===== config.mk =====
export PLATFORM = asap7
export DESIGN_NAME = ft_de_btb
export DESIGN_NICKNAME = d
export VERILOG_FILES = /design/src/rtl/ft_de_pkg.sv /design/src/rtl/btb_array.sv /design/src/rtl/ft_de_btb.sv
export SDC_FILE = /design/constraint.sdc
export NUM_CORES = 1
export LEC_CHECK = 0
export BUFFER_PORTS_ARGS = -buffer_cell BUFx4_ASAP7_75t_R
export CORE_UTILIZATION = 55
export CORNER = BC
export DETAILED_ROUTE_END_ITERATION = 10
export PLACE_DENSITY_LB_ADDON = 0.3
export RECOVER_POWER = 25
export SYNTH_ARGS = -nofsm -noshare
export SYNTH_HDL_FRONTEND = slang
export SYNTH_HIERARCHICAL = 1
export SYNTH_MINIMUM_KEEP_SIZE = 0
export SYNTH_SLANG_ARGS = --single-unit

===== constraint.sdc =====
# times in ps, capacitances in fF
create_clock -name clk -period 980 [get_ports clk]
set_input_delay 245 -clock clk [delete_from_list [all_inputs] [get_ports clk]]
set_output_delay 245 -clock clk [all_outputs]
set_load 1 [all_outputs]

===== src/rtl/ft_de_pkg.sv =====
// Shared constants for the fetch-to-decode register and its branch target buffer.
package ft_de_pkg;

  localparam int XLEN_D      = 32;
  localparam int BTB_DEPTH_D = 4;
  localparam int BTB_DLY_D   = 10;
  localparam int CAUSE_W_D   = 5;

  // Instruction word placed in the decode slot when a bubble is inserted.
  localparam logic [63:0] NOP_INSTR = '0;

endpackage


===== src/rtl/btb_array.sv =====
// Fully associative branch target buffer: storage, match, round-robin
// replacement and bulk invalidate. Lookup is purely combinational.
module btb_array #(
  parameter int XLEN  = 32,
  parameter int DEPTH = 4
) (
  input  logic            clk,
  input  logic            cpurst_n,
  input  logic            wr_en,
  input  logic [XLEN-1:0] wr_key,
  input  logic [XLEN-1:0] wr_data,
  input  logic            inval,
  input  logic            lookup_en,
  input  logic [XLEN-1:0] lookup_pc,
  output logic            hit,
  output logic [XLEN-1:0] rd_data
);

  localparam int PTR_W = (DEPTH > 1) ? $clog2(DEPTH) : 1;
  localparam logic [PTR_W-1:0] PTR_LAST = PTR_W'(DEPTH - 1);

  logic [DEPTH-1:0] valid_q;
  logic [XLEN-1:0]  key_q  [DEPTH];
  logic [XLEN-1:0]  data_q [DEPTH];
  logic [PTR_W-1:0] ptr_q;

  logic [DEPTH-1:0] wr_match;
  logic             wr_dup;
  logic [DEPTH-1:0] wr_sel;
  logic [DEPTH-1:0] rd_match;

  // Pick the write target: an entry already holding the key, else the pointer slot.
  always_comb begin
    wr_match = '0;
    wr_sel   = '0;
    for (int i = 0; i < DEPTH; i++) begin
      wr_match[i] = valid_q[i] && (key_q[i] == wr_key);
    end
    wr_dup = |wr_match;
    for (int i = 0; i < DEPTH; i++) begin
      wr_sel[i] = wr_dup ? wr_match[i] : (ptr_q == PTR_W'(i));
    end
  end

  // Valid bits and replacement pointer; invalidate beats a same-cycle write.
  always_ff @(posedge clk) begin
    if (!cpurst_n) begin
      valid_q <= '0;
      ptr_q   <= '0;
    end else if (inval) begin
      valid_q <= '0;
      ptr_q   <= '0;
    end else if (wr_en) begin
      valid_q <= valid_q | wr_sel;
      if (!wr_dup) begin
        ptr_q <= (ptr_q == PTR_LAST) ? '0 : ptr_q + PTR_W'(1);
      end
    end
  end

  // Key/data storage; contents are meaningless until the valid bit is set.
  always_ff @(posedge clk) begin
    if (wr_en && !inval) begin
      for (int i = 0; i < DEPTH; i++) begin
        if (wr_sel[i]) begin
          key_q[i]  <= wr_key;
          data_q[i] <= wr_data;
        end
      end
    end
  end

  // Zero-latency lookup; dedupe guarantees at most one match, so OR-reduce.
  always_comb begin
    rd_match = '0;
    rd_data  = '0;
    for (int i = 0; i < DEPTH; i++) begin
      rd_match[i] = lookup_en && valid_q[i] && (key_q[i] == lookup_pc);
      if (rd_match[i]) begin
        rd_data = rd_data | data_q[i];
      end
    end
    hit = |rd_match;
  end

endmodule


===== src/rtl/ft_de_btb.sv =====
// Fetch-to-decode pipeline register with branch-capture flag, lookup-ready
// delay counter and an N-entry branch target buffer.
module ft_de_btb
  import ft_de_pkg::*;
#(
  parameter int XLEN      = XLEN_D,
  parameter int BTB_DEPTH = BTB_DEPTH_D,
  parameter int BTB_DLY   = BTB_DLY_D,
  parameter int CAUSE_W   = CAUSE_W_D
) (
  input  logic               clk,
  input  logic               cpurst_n,
  input  logic               de_stall,
  input  logic               exe_stall,
  input  logic               memacc_stall,
  input  logic               fet_flush,
  input  logic               branch_predict_err,
  input  logic               fence_stall,
  input  logic [XLEN-1:0]    fetch_pc,
  input  logic [XLEN-1:0]    rv32_instr_todec,
  input  logic [15:0]        rv16_instr_todec,
  input  logic               fet_is_x1,
  input  logic               fet_is_xn,
  input  logic               predict_bxxtaken,
  input  logic               fe2de_rv16,
  input  logic               g_int,
  input  logic [CAUSE_W-1:0] causecode_int,
  input  logic               de2fe_branch,
  input  logic               de2ex_inst_valid,
  input  logic               btb_inval,
  input  logic [XLEN-1:0]    lookup_pc,
  output logic [XLEN-1:0]    fe2de_pc_ffout,
  output logic [XLEN-1:0]    fe2de_instr_ffout,
  output logic               fe2de_valid_ffout,
  output logic               fet_is_x1_ffout,
  output logic               fet_is_xn_ffout,
  output logic               fe2de_predict_bxxtaken_ffout,
  output logic               fe2de_rv16_ffout,
  output logic               fe2de_g_int_ffout,
  output logic [CAUSE_W-1:0] fe2de_causecode_int_ffout,
  output logic               de2ex_inst_valid_real,
  output logic               btb_hit,
  output logic [XLEN-1:0]    btb_instr,
  output logic               btb_ready
);

  localparam int CNT_W = (BTB_DLY > 0) ? $clog2(BTB_DLY + 1) : 1;
  localparam logic [CNT_W-1:0] DLY_C = CNT_W'(BTB_DLY);

  logic               stall;
  logic               kill;
  logic               fire;
  logic [XLEN-1:0]    wr_data;

  logic [XLEN-1:0]    pc_p1;
  logic [XLEN-1:0]    instr_p1;
  logic               vld_p1;
  logic               x1_p1;
  logic               xn_p1;
  logic               taken_p1;
  logic               rv16_p1;
  logic               gint_p1;
  logic [CAUSE_W-1:0] cause_p1;
  logic [15:0]        rv16_instr_p1;
  logic               cap_p1;
  logic [CNT_W-1:0]   dly_cnt;

  assign stall = de_stall | exe_stall | memacc_stall;
  assign kill  = fet_flush | branch_predict_err | fence_stall;

  assign de2ex_inst_valid_real = de2ex_inst_valid & ~stall;
  assign fire                  = cap_p1 & de2ex_inst_valid_real;
  assign wr_data = rv16_p1 ? {{(XLEN-16){1'b0}}, rv16_instr_p1} : instr_p1;

  // Fetch -> decode stage boundary: load, bubble on kill, hold on stall.
  always_ff @(posedge clk) begin
    if (!cpurst_n) begin
      pc_p1         <= '0;
      instr_p1      <= '0;
      vld_p1        <= 1'b0;
      x1_p1         <= 1'b0;
      xn_p1         <= 1'b0;
      taken_p1      <= 1'b0;
      rv16_p1       <= 1'b0;
      gint_p1       <= 1'b0;
      cause_p1      <= '0;
      rv16_instr_p1 <= '0;
    end else if (!stall) begin
      pc_p1 <= fetch_pc;
      if (kill) begin
        instr_p1      <= NOP_INSTR[XLEN-1:0];
        vld_p1        <= 1'b0;
        x1_p1         <= 1'b0;
        xn_p1         <= 1'b0;
        taken_p1      <= 1'b0;
        rv16_p1       <= 1'b0;
        gint_p1       <= 1'b0;
        cause_p1      <= '0;
        rv16_instr_p1 <= '0;
      end else begin
        instr_p1      <= rv32_instr_todec;
        vld_p1        <= 1'b1;
        x1_p1         <= fet_is_x1;
        xn_p1         <= fet_is_xn;
        taken_p1      <= predict_bxxtaken;
        rv16_p1       <= fe2de_rv16;
        gint_p1       <= g_int;
        cause_p1      <= causecode_int;
        rv16_instr_p1 <= rv16_instr_todec;
      end
    end
  end

  // Capture flag: armed by a decoded branch, consumed when the next instruction issues.
  always_ff @(posedge clk) begin
    if (!cpurst_n) begin
      cap_p1 <= 1'b0;
    end else if (de2fe_branch) begin
      cap_p1 <= 1'b1;
    end else if (fire) begin
      cap_p1 <= 1'b0;
    end
  end

  // Post-reset delay before lookups are allowed to hit; saturates at BTB_DLY.
  always_ff @(posedge clk) begin
    if (!cpurst_n) begin
      dly_cnt <= '0;
    end else if (dly_cnt != DLY_C) begin
      dly_cnt <= dly_cnt + CNT_W'(1);
    end
  end

  assign btb_ready = (dly_cnt >= DLY_C);

  assign fe2de_pc_ffout               = pc_p1;
  assign fe2de_instr_ffout            = instr_p1;
  assign fe2de_valid_ffout            = vld_p1;
  assign fet_is_x1_ffout              = x1_p1;
  assign fet_is_xn_ffout              = xn_p1;
  assign fe2de_predict_bxxtaken_ffout = taken_p1;
  assign fe2de_rv16_ffout             = rv16_p1;
  assign fe2de_g_int_ffout            = gint_p1;
  assign fe2de_causecode_int_ffout    = cause_p1;

  btb_array #(
    .XLEN  (XLEN),
    .DEPTH (BTB_DEPTH)
  ) u_btb (
    .clk       (clk),
    .cpurst_n  (cpurst_n),
    .wr_en     (fire),
    .wr_key    (pc_p1),
    .wr_data   (wr_data),
    .inval     (btb_inval),
    .lookup_en (btb_ready),
    .lookup_pc (lookup_pc),
    .hit       (btb_hit),
    .rd_data   (btb_instr)
  );

endmodule


==> results of run 1 <==
per-stage QoR:
step / utilization (%) / worst slack, ps
6_report: 59.0 / 173
5_1_grt: 59.0 / 173
4_1_cts: 59.1 / 182
3_5_place_dp: 57.6 / 183
3_3_place_gp: 57.6 / 186
2_1_floorplan: - / 271
cells by family after synthesis:
group,Yosys count
AOI/OAI and AO/OA,790
buffers and inverters,565
xor gates and xnor gates,97
and+or+nand+nor,514
DFF,358
synthesized netlist by cell type, drive strengths merged (58+ instances only):
| library cell | count |
|---|---|
| AO211 | 64 |
| AO21 | 147 |
| XOR2 | 58 |
| BUF | 227 |
| INV | 338 |
| AND3 | 73 |
| OAI22 | 65 |
| AO32 | 67 |
| OR3 | 79 |
| AOI211 | 66 |
| AND2 | 115 |
| OA21 | 83 |
| DFFHQN | 358 |
| OA211 | 161 |
worst max path at each step:
stage,from,to
6_report,lookup_pc[28],btb_instr[15]
5_1_grt,lookup_pc[28],btb_instr[15]
4_1_cts,lookup_pc[28],btb_instr[15]
3_5_place_dp,lookup_pc[28],btb_instr[15]
3_3_place_gp,lookup_pc[28],btb_instr[13]
2_1_floorplan,lookup_pc[21],btb_instr[23]
area by class of cell:
class / count / area, sq um / share of cell area, %
Multi-Input combinational cell: 1401 / 167 / 51.3
Sequential cell: 358 / 104 / 32.0
Timing Repair Buffer: 262 / 26.4 / 8.10
Tap cell: 174 / 5.07 / 1.55
Clock buffer: 29 / 7.29 / 2.23
Clock inverter: 5 / 1.17 / 0.357
Inverter: 338 / 14.8 / 4.53
routing by layer:
layer  track usage (%)  vias to the layer above  routed length [microns]  share of wire (%)
M1                   -                     8375                        -                  -
M2                35.2                    13100                     2990                 34
M3                31.3                     2413                     4150                 48
M4                5.25                      336                     1270                 15
M5                3.03                        4                      307                3.5
M6                   0                        0                        1              0.011
M7                   0                        -                        0                  0
state kept, by name, indices dropped and copies added, names as in the netlist, 2 cells and up:
register                   flops
u_btb/data_q                 128
fe2de_pc_ffout                32
fe2de_instr_ffout             32
u_btb/ptr_q                    2
dly_cnt                        4
u_btb/valid_q                  4
u_btb/key_q                  128
fe2de_causecode_int_ffout      5
rv16_instr_p1                 16
power by group through the flow:
| stage | Sequential (mW) | Combinational (mW) | Clock [mW] |
|---|---|---|---|
| finish | 0.628 | 0.228 | 0.422 |
| global route | 0.628 | 0.234 | 0.436 |
| CTS | 0.628 | 0.224 | 0.422 |
| detailed placement | 0.646 | 0.223 | 0 |
| global placement | 0.646 | 0.221 | 0 |
| floorplan | 0.641 | 0.177 | 0 |
layout by cell type (no fill, tap or decap), drive strengths merged, types with 66 or more instances in the layout:
cell type / netlist / routed
DFFHQN: 358 / 358
INV: 338 / 341
BUF: 227 / 291
OA211: 161 / 161
AO21: 147 / 147
AND2: 115 / 115
OA21: 83 / 83
OR3: 79 / 79
AND3: 73 / 73
AO32: 67 / 67
AOI211: 66 / 66
==> flow_summary.yaml, run 1 <==
synth:
  mappedNetlistArea_sq_um: 307
  post_synth_num_cell_types: 46
  synthSimpleGateAreaFrac_pct: 15.6
  netlist.area_leader.share_pct: 34.1
  dominantRegCellSynth: "DFFHQNx1"
  synth.largest_area_cell: "DFFHQNx1"
  syn_inst: 2324
  synthesis.nets: 2457
  synthesis.yosys.warnings: 33
  asyncSetResetFlopFracSynth_pct: 0
  xor_xnor_share_of_the_synthesized_area_pct: 5.08
  post_synth_fa_ha_maj_area_fraction_pct: 0
  syn_area_per_cell_sq_um: 0.132
  synth_seq_cells: 358
  synth_comb_area_leader: "compound AO/OA/AOI/OAI gates"
  yosys-top-cells-area: "DFFHQNx1, OA211x2, AO211x2"
  synth_seq_area_share_pct: 34.1
  synth_compound_gate_area_share_pct: 33.9
min_path:
  holdPathEnd: "dly_cnt[0]"
  hold_path_startpoint: "dly_cnt[0]"
  worst_hold_path_type: "reg -> reg"
  hold_depth: 1
setup_path:
  cp.buffers_inverters: 4
  reg2regPathDepth: 9
  critical_path.slowest_cell: "INVx1"
  timing.reg2reg.setup_slack_ps: 401
  worstPathArrival_ps: 562
  path_cells: "BUFx4, XNOR2x2, OR5x1, OR5x1, OR4x1, OR5x1, BUFx3, INVx1, AO221x1, BUFx4"
  cp_common_cell: "OR5x1"
  critical_path_depth: 10
  worst-path-max-fanout: 21
  critical_path_max_stage_delay_ps: 57
  timing.rr.start: "fe2de_pc_ffout[19]"
  critical_path.startpoint_type: "input pin"
  r2r-end: "u_btb/key_q[0][14]"
  worst_setup_path_end_kind: "output pin"
  timing.critical_path.required_ps: 735
  worstSetupPathType: "in -> out"
  path_delay_family: "buffers and inverters"
power:
  p_per_area_nw_per_um2: 3910
  power_frac_seq_pct: 49.1
  ir_worst_vdd_mv: 1.72
  power.internal_uw: 947
  sw_frac_of_total_pct: 25.9
  totalPowerFinal_mw: 1.28
  power.static_leakage_nw: 222
  p_switching_uw: 331
  combinational_cell_fraction_of_total_power_pct: 17.9
  power_frac_clock_pct: 33.0
sta:
  finalMaxSlewViolations: 14
  setup_viol_count_final: 0
  final_clock_period_utilization_by_the_worst_path_pct: 82.4
  fmax_mhz: 1240
  totalNegativeSetupSlack_ps: 0
  finalHoldViolations: 0
  finClkSkew_ps: 9.45
  period_needed_ps: 807
  slew_headroom_pct: -1.08
  grt_setup_unrepaired: "no"
  whs_ps: 46.4
  tightestPinTransition_ps: 323
drt:
  detailedRoute.firstIterationViolations: 726
  residual_drc_count: 0
  routed_wire_length_per_instance_microns: 3.40
  total_wire_length_after_detailed_routing_microns: 8720
  avgViaCountPerCell: 9.45
  drtAntennaViolNets: 0
  drt_pre_antenna_iters: 4
  vias: 24300
grt:
  grt_overflow_total: 0
  maximum_number_of_pins_on_one_net_before_global_route_repair: 102
  grt_first_pass_wirelength_microns: 12500
  vias_in_the_first_global_route: 21300
  grtUsageTotal_pct: 15.4
clock_tree:
  tritoncts: "done"
  clock-sinks: 358
  postCtsResizedCells: 0
  clkLatencyLatePin_ps: 74
  cts.hold.buffers_added: 0
  htreeDepth: 1
  cts_root_buffer: "BUFx8"
  clkSlewWorstSetupHoldPaths_ps: 13
  numCtsBuffers: 20
  clk_path_buf_depth: 3
  post_cts.repair.setup_buffers: 0
job:
  maxCapViolCount: 0
layout:
  fillerInstances: 2780
  antenna_cells_inserted: 0
  area.growth.synth_to_final_pct: 6.52
  layout-drive-gt1-share_pct: 39.3
  number_of_nets_in_the_finished_design: 2514
  finish.instance_area_sq_um: 327
  non_filler_cells_final: 2567
die:
  design.die.area_sq_um: 656
  dieWidth_microns: 25.6
  floorplan.die.height_microns: 25.6
  start_util_pct: 55.4
  placementRows: 87
  core_region_area_sq_um: 553
  floorplan.io_pins: 243
status:
  run_status: "complete, but fails checks"
  violations: "slew limit"
place:
  post-dp-hpwl_microns: 5880
  place_area_sq_um: 318
  placement.io_buffers: 242
  gp_congestion: 0.681
  post-place-cells: 2533
Power figures use the tool's default switching activity.
==> inputs of run 2 (changes only) <==
Settings changed: ABC_AREA set to 1.
Clock period 980 ps to 682 ps, I/O delays scaled along.
==> run 2 against run 1 <==
Effect of this change: the flow finishes with violations (capacitance limit, slew limit); total power grew 55%; sequential cell count did not move; first-iteration DRC count is 26% lower; non-clock buffer count increased by 31; sequential share of layout area decreased by 7.1 points; global-route usage decreased by 0.88 points; worst setup slack worse by 94 ps; sequential power increased by 44%; clock skew fell by 0.27 ps; clock power increased by 56%; critical endpoint is now btb_instr[7]; largest power group unchanged; highest routed layer unchanged.
==> flow_summary.yaml, run 2 <==
drt:
  total_wire_length_after_detailed_routing_microns: 10500
  detailedRoute.firstIterationViolations: 540
  vias: 26100
  drt_pre_antenna_iters: 4
  drtAntennaViolNets: 0
  avgViaCountPerCell: 8.28
  routed_wire_length_per_instance_microns: 3.32
  residual_drc_count: 0
sta:
  setup_viol_count_final: 0
  totalNegativeSetupSlack_ps: 0
  fmax_mhz: 1660
  finalMaxSlewViolations: 193
  slew_headroom_pct: -59.6
  final_clock_period_utilization_by_the_worst_path_pct: 88.4
  finalHoldViolations: 0
  period_needed_ps: 603
  grt_setup_unrepaired: "no"
  tightestPinTransition_ps: 511
  finClkSkew_ps: 9.19
setup_path:
  critical_path_max_stage_delay_ps: 27
  worst-path-max-fanout: 33
  path_delay_family: "simple AND/OR/NAND/NOR gates"
  path_cells: "BUFx4, INVx1, AO22x1, OR4x1, NOR2x1, AND2x2, AND3x1, BUFx6f, AOI22x1, NAND2x1, BUFx4"
  timing.critical_path.required_ps: 511
  cp_common_cell: "BUFx4"
  cp.buffers_inverters: 4
  critical_path.slowest_cell: "OR4x1"
  worstPathArrival_ps: 432
  critical_path.startpoint_type: "input pin"
  worstSetupPathType: "in -> out"
  worst_setup_path_end_kind: "output pin"
job:
  maxCapViolCount: 3
synth:
  asyncSetResetFlopFracSynth_pct: 0
  yosys-top-cells-area: "DFFHQNx1, NOR3x2, AOI21x1"
  syn_inst: 2811
  synth_top_cells_by_count: "INVx1, DFFHQNx1, AOI21x1, NOR2x2, NOR2x1"
  synth_seq_area_share_pct: 25.7
  synth_most_common_cell: "INVx1"
  synth_seq_cells: 358
  synth.largest_area_cell: "DFFHQNx1"
  syn_area_per_cell_sq_um: 0.145
  mappedNetlistArea_sq_um: 406
  dominantRegCellSynth: "DFFHQNx1"
  synthesis.yosys.warnings: 33
  post_synth_num_cell_types: 42
  synthesis.nets: 2944
  netlist.area_leader.share_pct: 25.7
die:
  design.die.area_sq_um: 852
  floorplan.die.height_microns: 29.2
  placementRows: 100
  dieWidth_microns: 29.2
  start_util_pct: 55.5
  core_region_area_sq_um: 732
  floorplan.io_pins: 243
layout:
  area.growth.synth_to_final_pct: 3.37
  antenna_cells_inserted: 0
  layout.cells.most_common_list: "INVx1, DFFHQNx1, AOI21x1"
  largestRegisters: "u_btb/data_q (128), u_btb/key_q (128)"
  finish.instance_area_sq_um: 420
  non_filler_cells_final: 3153
  layout-drive-gt1-share_pct: 29.7
  number_of_nets_in_the_finished_design: 3020
  leading_cell_type_in_the_layout_fill_and_taps_excluded: "INVx1"
power:
  power.static_leakage_nw: 250
  p_per_area_nw_per_um2: 4730
  ir_worst_vdd_mv: 4.22
  power.internal_mw: 1.37
  power_frac_clock_pct: 33.2
  combinational_cell_fraction_of_total_power_pct: 21.3
  totalPowerFinal_mw: 1.99
  p_switching_uw: 616
  power_frac_seq_pct: 45.5
  sw_frac_of_total_pct: 31.0
status:
  run_status: "complete, but fails checks"
  violations: "capacitance limit, slew limit"
place:
  placement.io_buffers: 242
  place_area_sq_um: 411
  gp_congestion: 0.715
  post-dp-hpwl_microns: 7830
  post-place-cells: 3114
clock_tree:
  htreeDepth: 1
  postCtsResizedCells: 0
  cts.hold.buffers_added: 0
  cts_root_buffer: "BUFx8"
  numCtsBuffers: 22
  post_cts.repair.setup_buffers: 0
  tritoncts: "done"
  clk_path_buf_depth: 3
  clkSlewWorstSetupHoldPaths_ps: 14
  clock-sinks: 358
  clkLatencyLatePin_ps: 76
min_path:
  worst_hold_path_type: "reg -> reg"
grt:
  vias_in_the_first_global_route: 23500
  grtUsageTotal_pct: 14.5
  grt_first_pass_wirelength_microns: 15100
  maximum_number_of_pins_on_one_net_before_global_route_repair: 109
  grt_overflow_total: 0
-- run 2: logic make-up (layout without fill, tap and decap cells) --
logic type	count (synthesis)	after routing	synth area share [%]
and+or+nand+nor	1079	1079	38.7
xor gates and xnor gates	79	79	3.23
DFF	358	358	25.7
buffers and inverters	669	760	13.0
AOI/OAI and AO/OA	626	626	19.3
-- run 2: power by group through the flow --
stage,Combinational [mW],Clock [mW],Sequential [mW]
2_1_floorplan,0.347,0,0.915
3_3_place_gp,0.411,0,0.928
3_5_place_dp,0.415,0,0.928
4_1_cts,0.417,0.661,0.903
5_1_grt,0.434,0.683,0.904
6_report,0.423,0.660,0.904
-- run 2: final timing paths --
path / end / slack [ps] / cells after the start / from
setup / recovery: btb_instr[7] / 79 / 11 / lookup_pc[9]
setup reg to reg: u_btb/data_q[3][1] / 205 / 14 / fe2de_pc_ffout[8]
hold / removal: u_btb/valid_q[0] / 37 / 1 / u_btb/valid_q[0]
hold reg to reg: u_btb/valid_q[0] / 37 / 1 / u_btb/valid_q[0]
-- run 2: final cells by class --
cell class              instances  area, sq um
fillers                      3547          312
well taps                     251         7.32
clock buffers                  36         8.30
clock inverters                 3        0.875
multi-input cells            1784          249
inverters                     428         18.9
flip-flops and latches        358          104
repair buffers                293         30.9
-- run 2: per-layer routing --
metal / global-route usage, % / wire length (microns) / up-vias
M5: 2.88 / 366 / 10
M7: 0 / 0 / -
M3: 29.1 / 5040 / 2199
M2: 32.7 / 3570 / 14500
M6: 0 / 9 / 0
M4: 6.08 / 1480 / 339
M1: - / - / 9013
-- run 2: metrics by stage --
| stage | hold WS, ps | setup slack [ps] | util [%] |
|---|---|---|---|
| floorplan | 35.3 | 159 | - |
| global placement | 36.4 | 103 | 56.1 |
| detailed placement | 37.0 | 100 | 56.2 |
| CTS | 37.2 | 98.8 | 57.5 |
| global route | 39.0 | 79.6 | 57.4 |
| finish | 36.8 | 79.0 | 57.4 |
==> inputs of run 3 (changes only) <==
Settings changed: CAP_MARGIN set to 5, CORE_ASPECT_RATIO set to 0.75.
==> run 3 against run 2 <==
Effect of this change: the run still ends with capacitance limit, slew limit unresolved; die area up 0.14%; worst setup slack better by 6.0 ps; clock skew up 2.0 ps; clock power down 3%; sequential cell count unchanged; core utilization up 0.22 points; total power down 0.64%; largest cell class unchanged.
==> flow_summary.yaml, run 3 (synthesis gave the netlist of run 2 again) <==
die:
  placementRows: 86
  floorplan.die.height_microns: 25.5
  design.die.area_sq_um: 853
  start_util_pct: 55.9
  floorplan.io_pins: 243
  dieWidth_microns: 33.4
  core_region_area_sq_um: 727
drt:
  wirelength_m2_microns: 3880
  detailroute.wirelength.m3_microns: 4540
  drt_pre_antenna_iters: 4
  m4RoutedLength_microns: 1920
  drtAntennaViolNets: 0
  vias: 26100
  detailedRoute.firstIterationViolations: 557
  total_wire_length_after_detailed_routing_microns: 10700
  residual_drc_count: 0
  avgViaCountPerCell: 8.37
  routed_wire_length_per_instance_microns: 3.43
sta:
  grt_setup_unrepaired: "no"
  finalHoldViolations: 0
  slew_headroom_pct: -53.5
  finalMaxSlewViolations: 109
  finClkSkew_ps: 11.2
  fmax_mhz: 1670
  timing.final.ws_setup_ps: 85.0
  period_needed_ps: 597
  final_clock_period_utilization_by_the_worst_path_pct: 87.5
  setup_viol_count_final: 0
  whs_ps: 36.8
  tightestPinTransition_ps: 491
  totalNegativeSetupSlack_ps: 0
layout:
  layout-drive-gt1-share_pct: 29.8
  layout.cells.most_common_list: "INVx1, DFFHQNx1, AOI21x1"
  area.growth.synth_to_final_pct: 3.10
  number_of_nets_in_the_finished_design: 3022
  largestRegisters: "u_btb/data_q (128), u_btb/key_q (128)"
  leading_cell_type_in_the_layout_fill_and_taps_excluded: "INVx1"
  antenna_cells_inserted: 0
clock_tree:
  tritoncts: "done"
  cts_root_buffer: "BUFx8"
  clk_path_buf_depth: 3
  clkLatencyLatePin_ps: 74
  cts.hold.buffers_added: 0
  postCtsResizedCells: 0
  post_cts.repair.setup_buffers: 0
  clkSlewWorstSetupHoldPaths_ps: 14
  htreeDepth: 1
  clock-sinks: 358
  numCtsBuffers: 20
place:
  placement.io_buffers: 242
  gp_congestion: 0.762
  dp_worst_setup_slack_ps: 95.2
  post-dp-hpwl_microns: 8220
setup_path:
  worst-path-max-fanout: 12
  critical_path_max_stage_delay_ps: 55
  worst_setup_path_end_kind: "output pin"
  cp.buffers_inverters: 4
  path_cells: "BUFx4, INVx1, AO22x1, OR4x1, NOR2x1, AND2x2, AND3x1, BUFx6f, AOI22x1, NAND2x1, BUFx4"
  critical_path.startpoint_type: "input pin"
  worstSetupPathType: "in -> out"
  cp_common_cell: "BUFx4"
  critical_path.slowest_cell: "AND3x1"
  timing.critical_path.required_ps: 511
  path_delay_family: "simple AND/OR/NAND/NOR gates"
  worstPathArrival_ps: 427
power:
  p_per_area_nw_per_um2: 4710
  totalPowerFinal_mw: 1.97
  ir_worst_vdd_mv: 3.44
  power.static_leakage_nw: 249
min_path:
  worst_hold_path_type: "reg -> reg"
status:
  violations: "capacitance limit, slew limit"
  run_status: "complete, but fails checks"
grt:
  grtUsageTotal_pct: 14.9
  grt_first_pass_wirelength_microns: 15200
  maximum_number_of_pins_on_one_net_before_global_route_repair: 109
  grt_overflow_total: 0
  vias_in_the_first_global_route: 23200
job:
  maxCapViolCount: 1
run 3: changes by cell type in the layout (fill, tap and decap cells not counted), sizes merged:
cell / before / now
INV: 430 / 433
BUF: 329 / 327
run 3: routing by layer:
layer | vias up | share of wire (%) | track usage [%]
M3 | 2234 | 42 | 26.0
M2 | 14500 | 36 | 35.4
M5 | 21 | 2.7 | 2.34
M1 | 9020 | - | -
M4 | 342 | 18 | 9.36
M7 | - | 0 | 0
M6 | 0 | 0.55 | 0.575
run 3: metrics by stage:
step	instances	utilization, %	area (sq um)
2_1_floorplan	2811	-	406
3_3_place_gp	3079	56.3	409
3_5_place_dp	3081	56.4	410
4_1_cts	3117	57.6	419
5_1_grt	3119	57.6	419
6_report	3119	57.6	419
run 3: report_power, final:
part	switching (mW)	internal, mW
clock	0.306	0.335
sequential	0.0501	0.856
combinational	0.256	0.171
run 3: cell type report:
type | count | area [sq um]
Multi-Input combinational cell | 1784 | 250
Tap cell | 216 | 6.30
Sequential cell | 358 | 104
Clock buffer | 30 | 8.02
Fill cell | 3494 | 308
Inverter | 428 | 18.9
Clock inverter | 6 | 0.787
Timing Repair Buffer | 297 | 31.1
run 3: worst reg2reg max path: stages (launching register included):
cell and delay [ps]:
DFFHQNx1 41, INVx1 79, INVx2 43, NAND2x1 19
NAND3x1 15, NOR2x1 17, NAND2x2 10, NOR2x2 12
NAND3x1 17, NAND2x2 13, NOR2x2 14, AOI21x1 17
BUFx6f 29, NOR3x2 119, NOR2x2 11
run 3: path summary, 6_finish.rpt:
kind / startpoint / depth (start not counted) / endpoint / slack [ps]
max: lookup_pc[9] / 11 / btb_instr[13] / 85
min: u_btb/valid_q[0] / 1 / u_btb/valid_q[0] / 37
max reg2reg: fe2de_pc_ffout[10] / 14 / u_btb/key_q[0][13] / 215
min reg2reg: u_btb/valid_q[0] / 1 / u_btb/valid_q[0] / 37
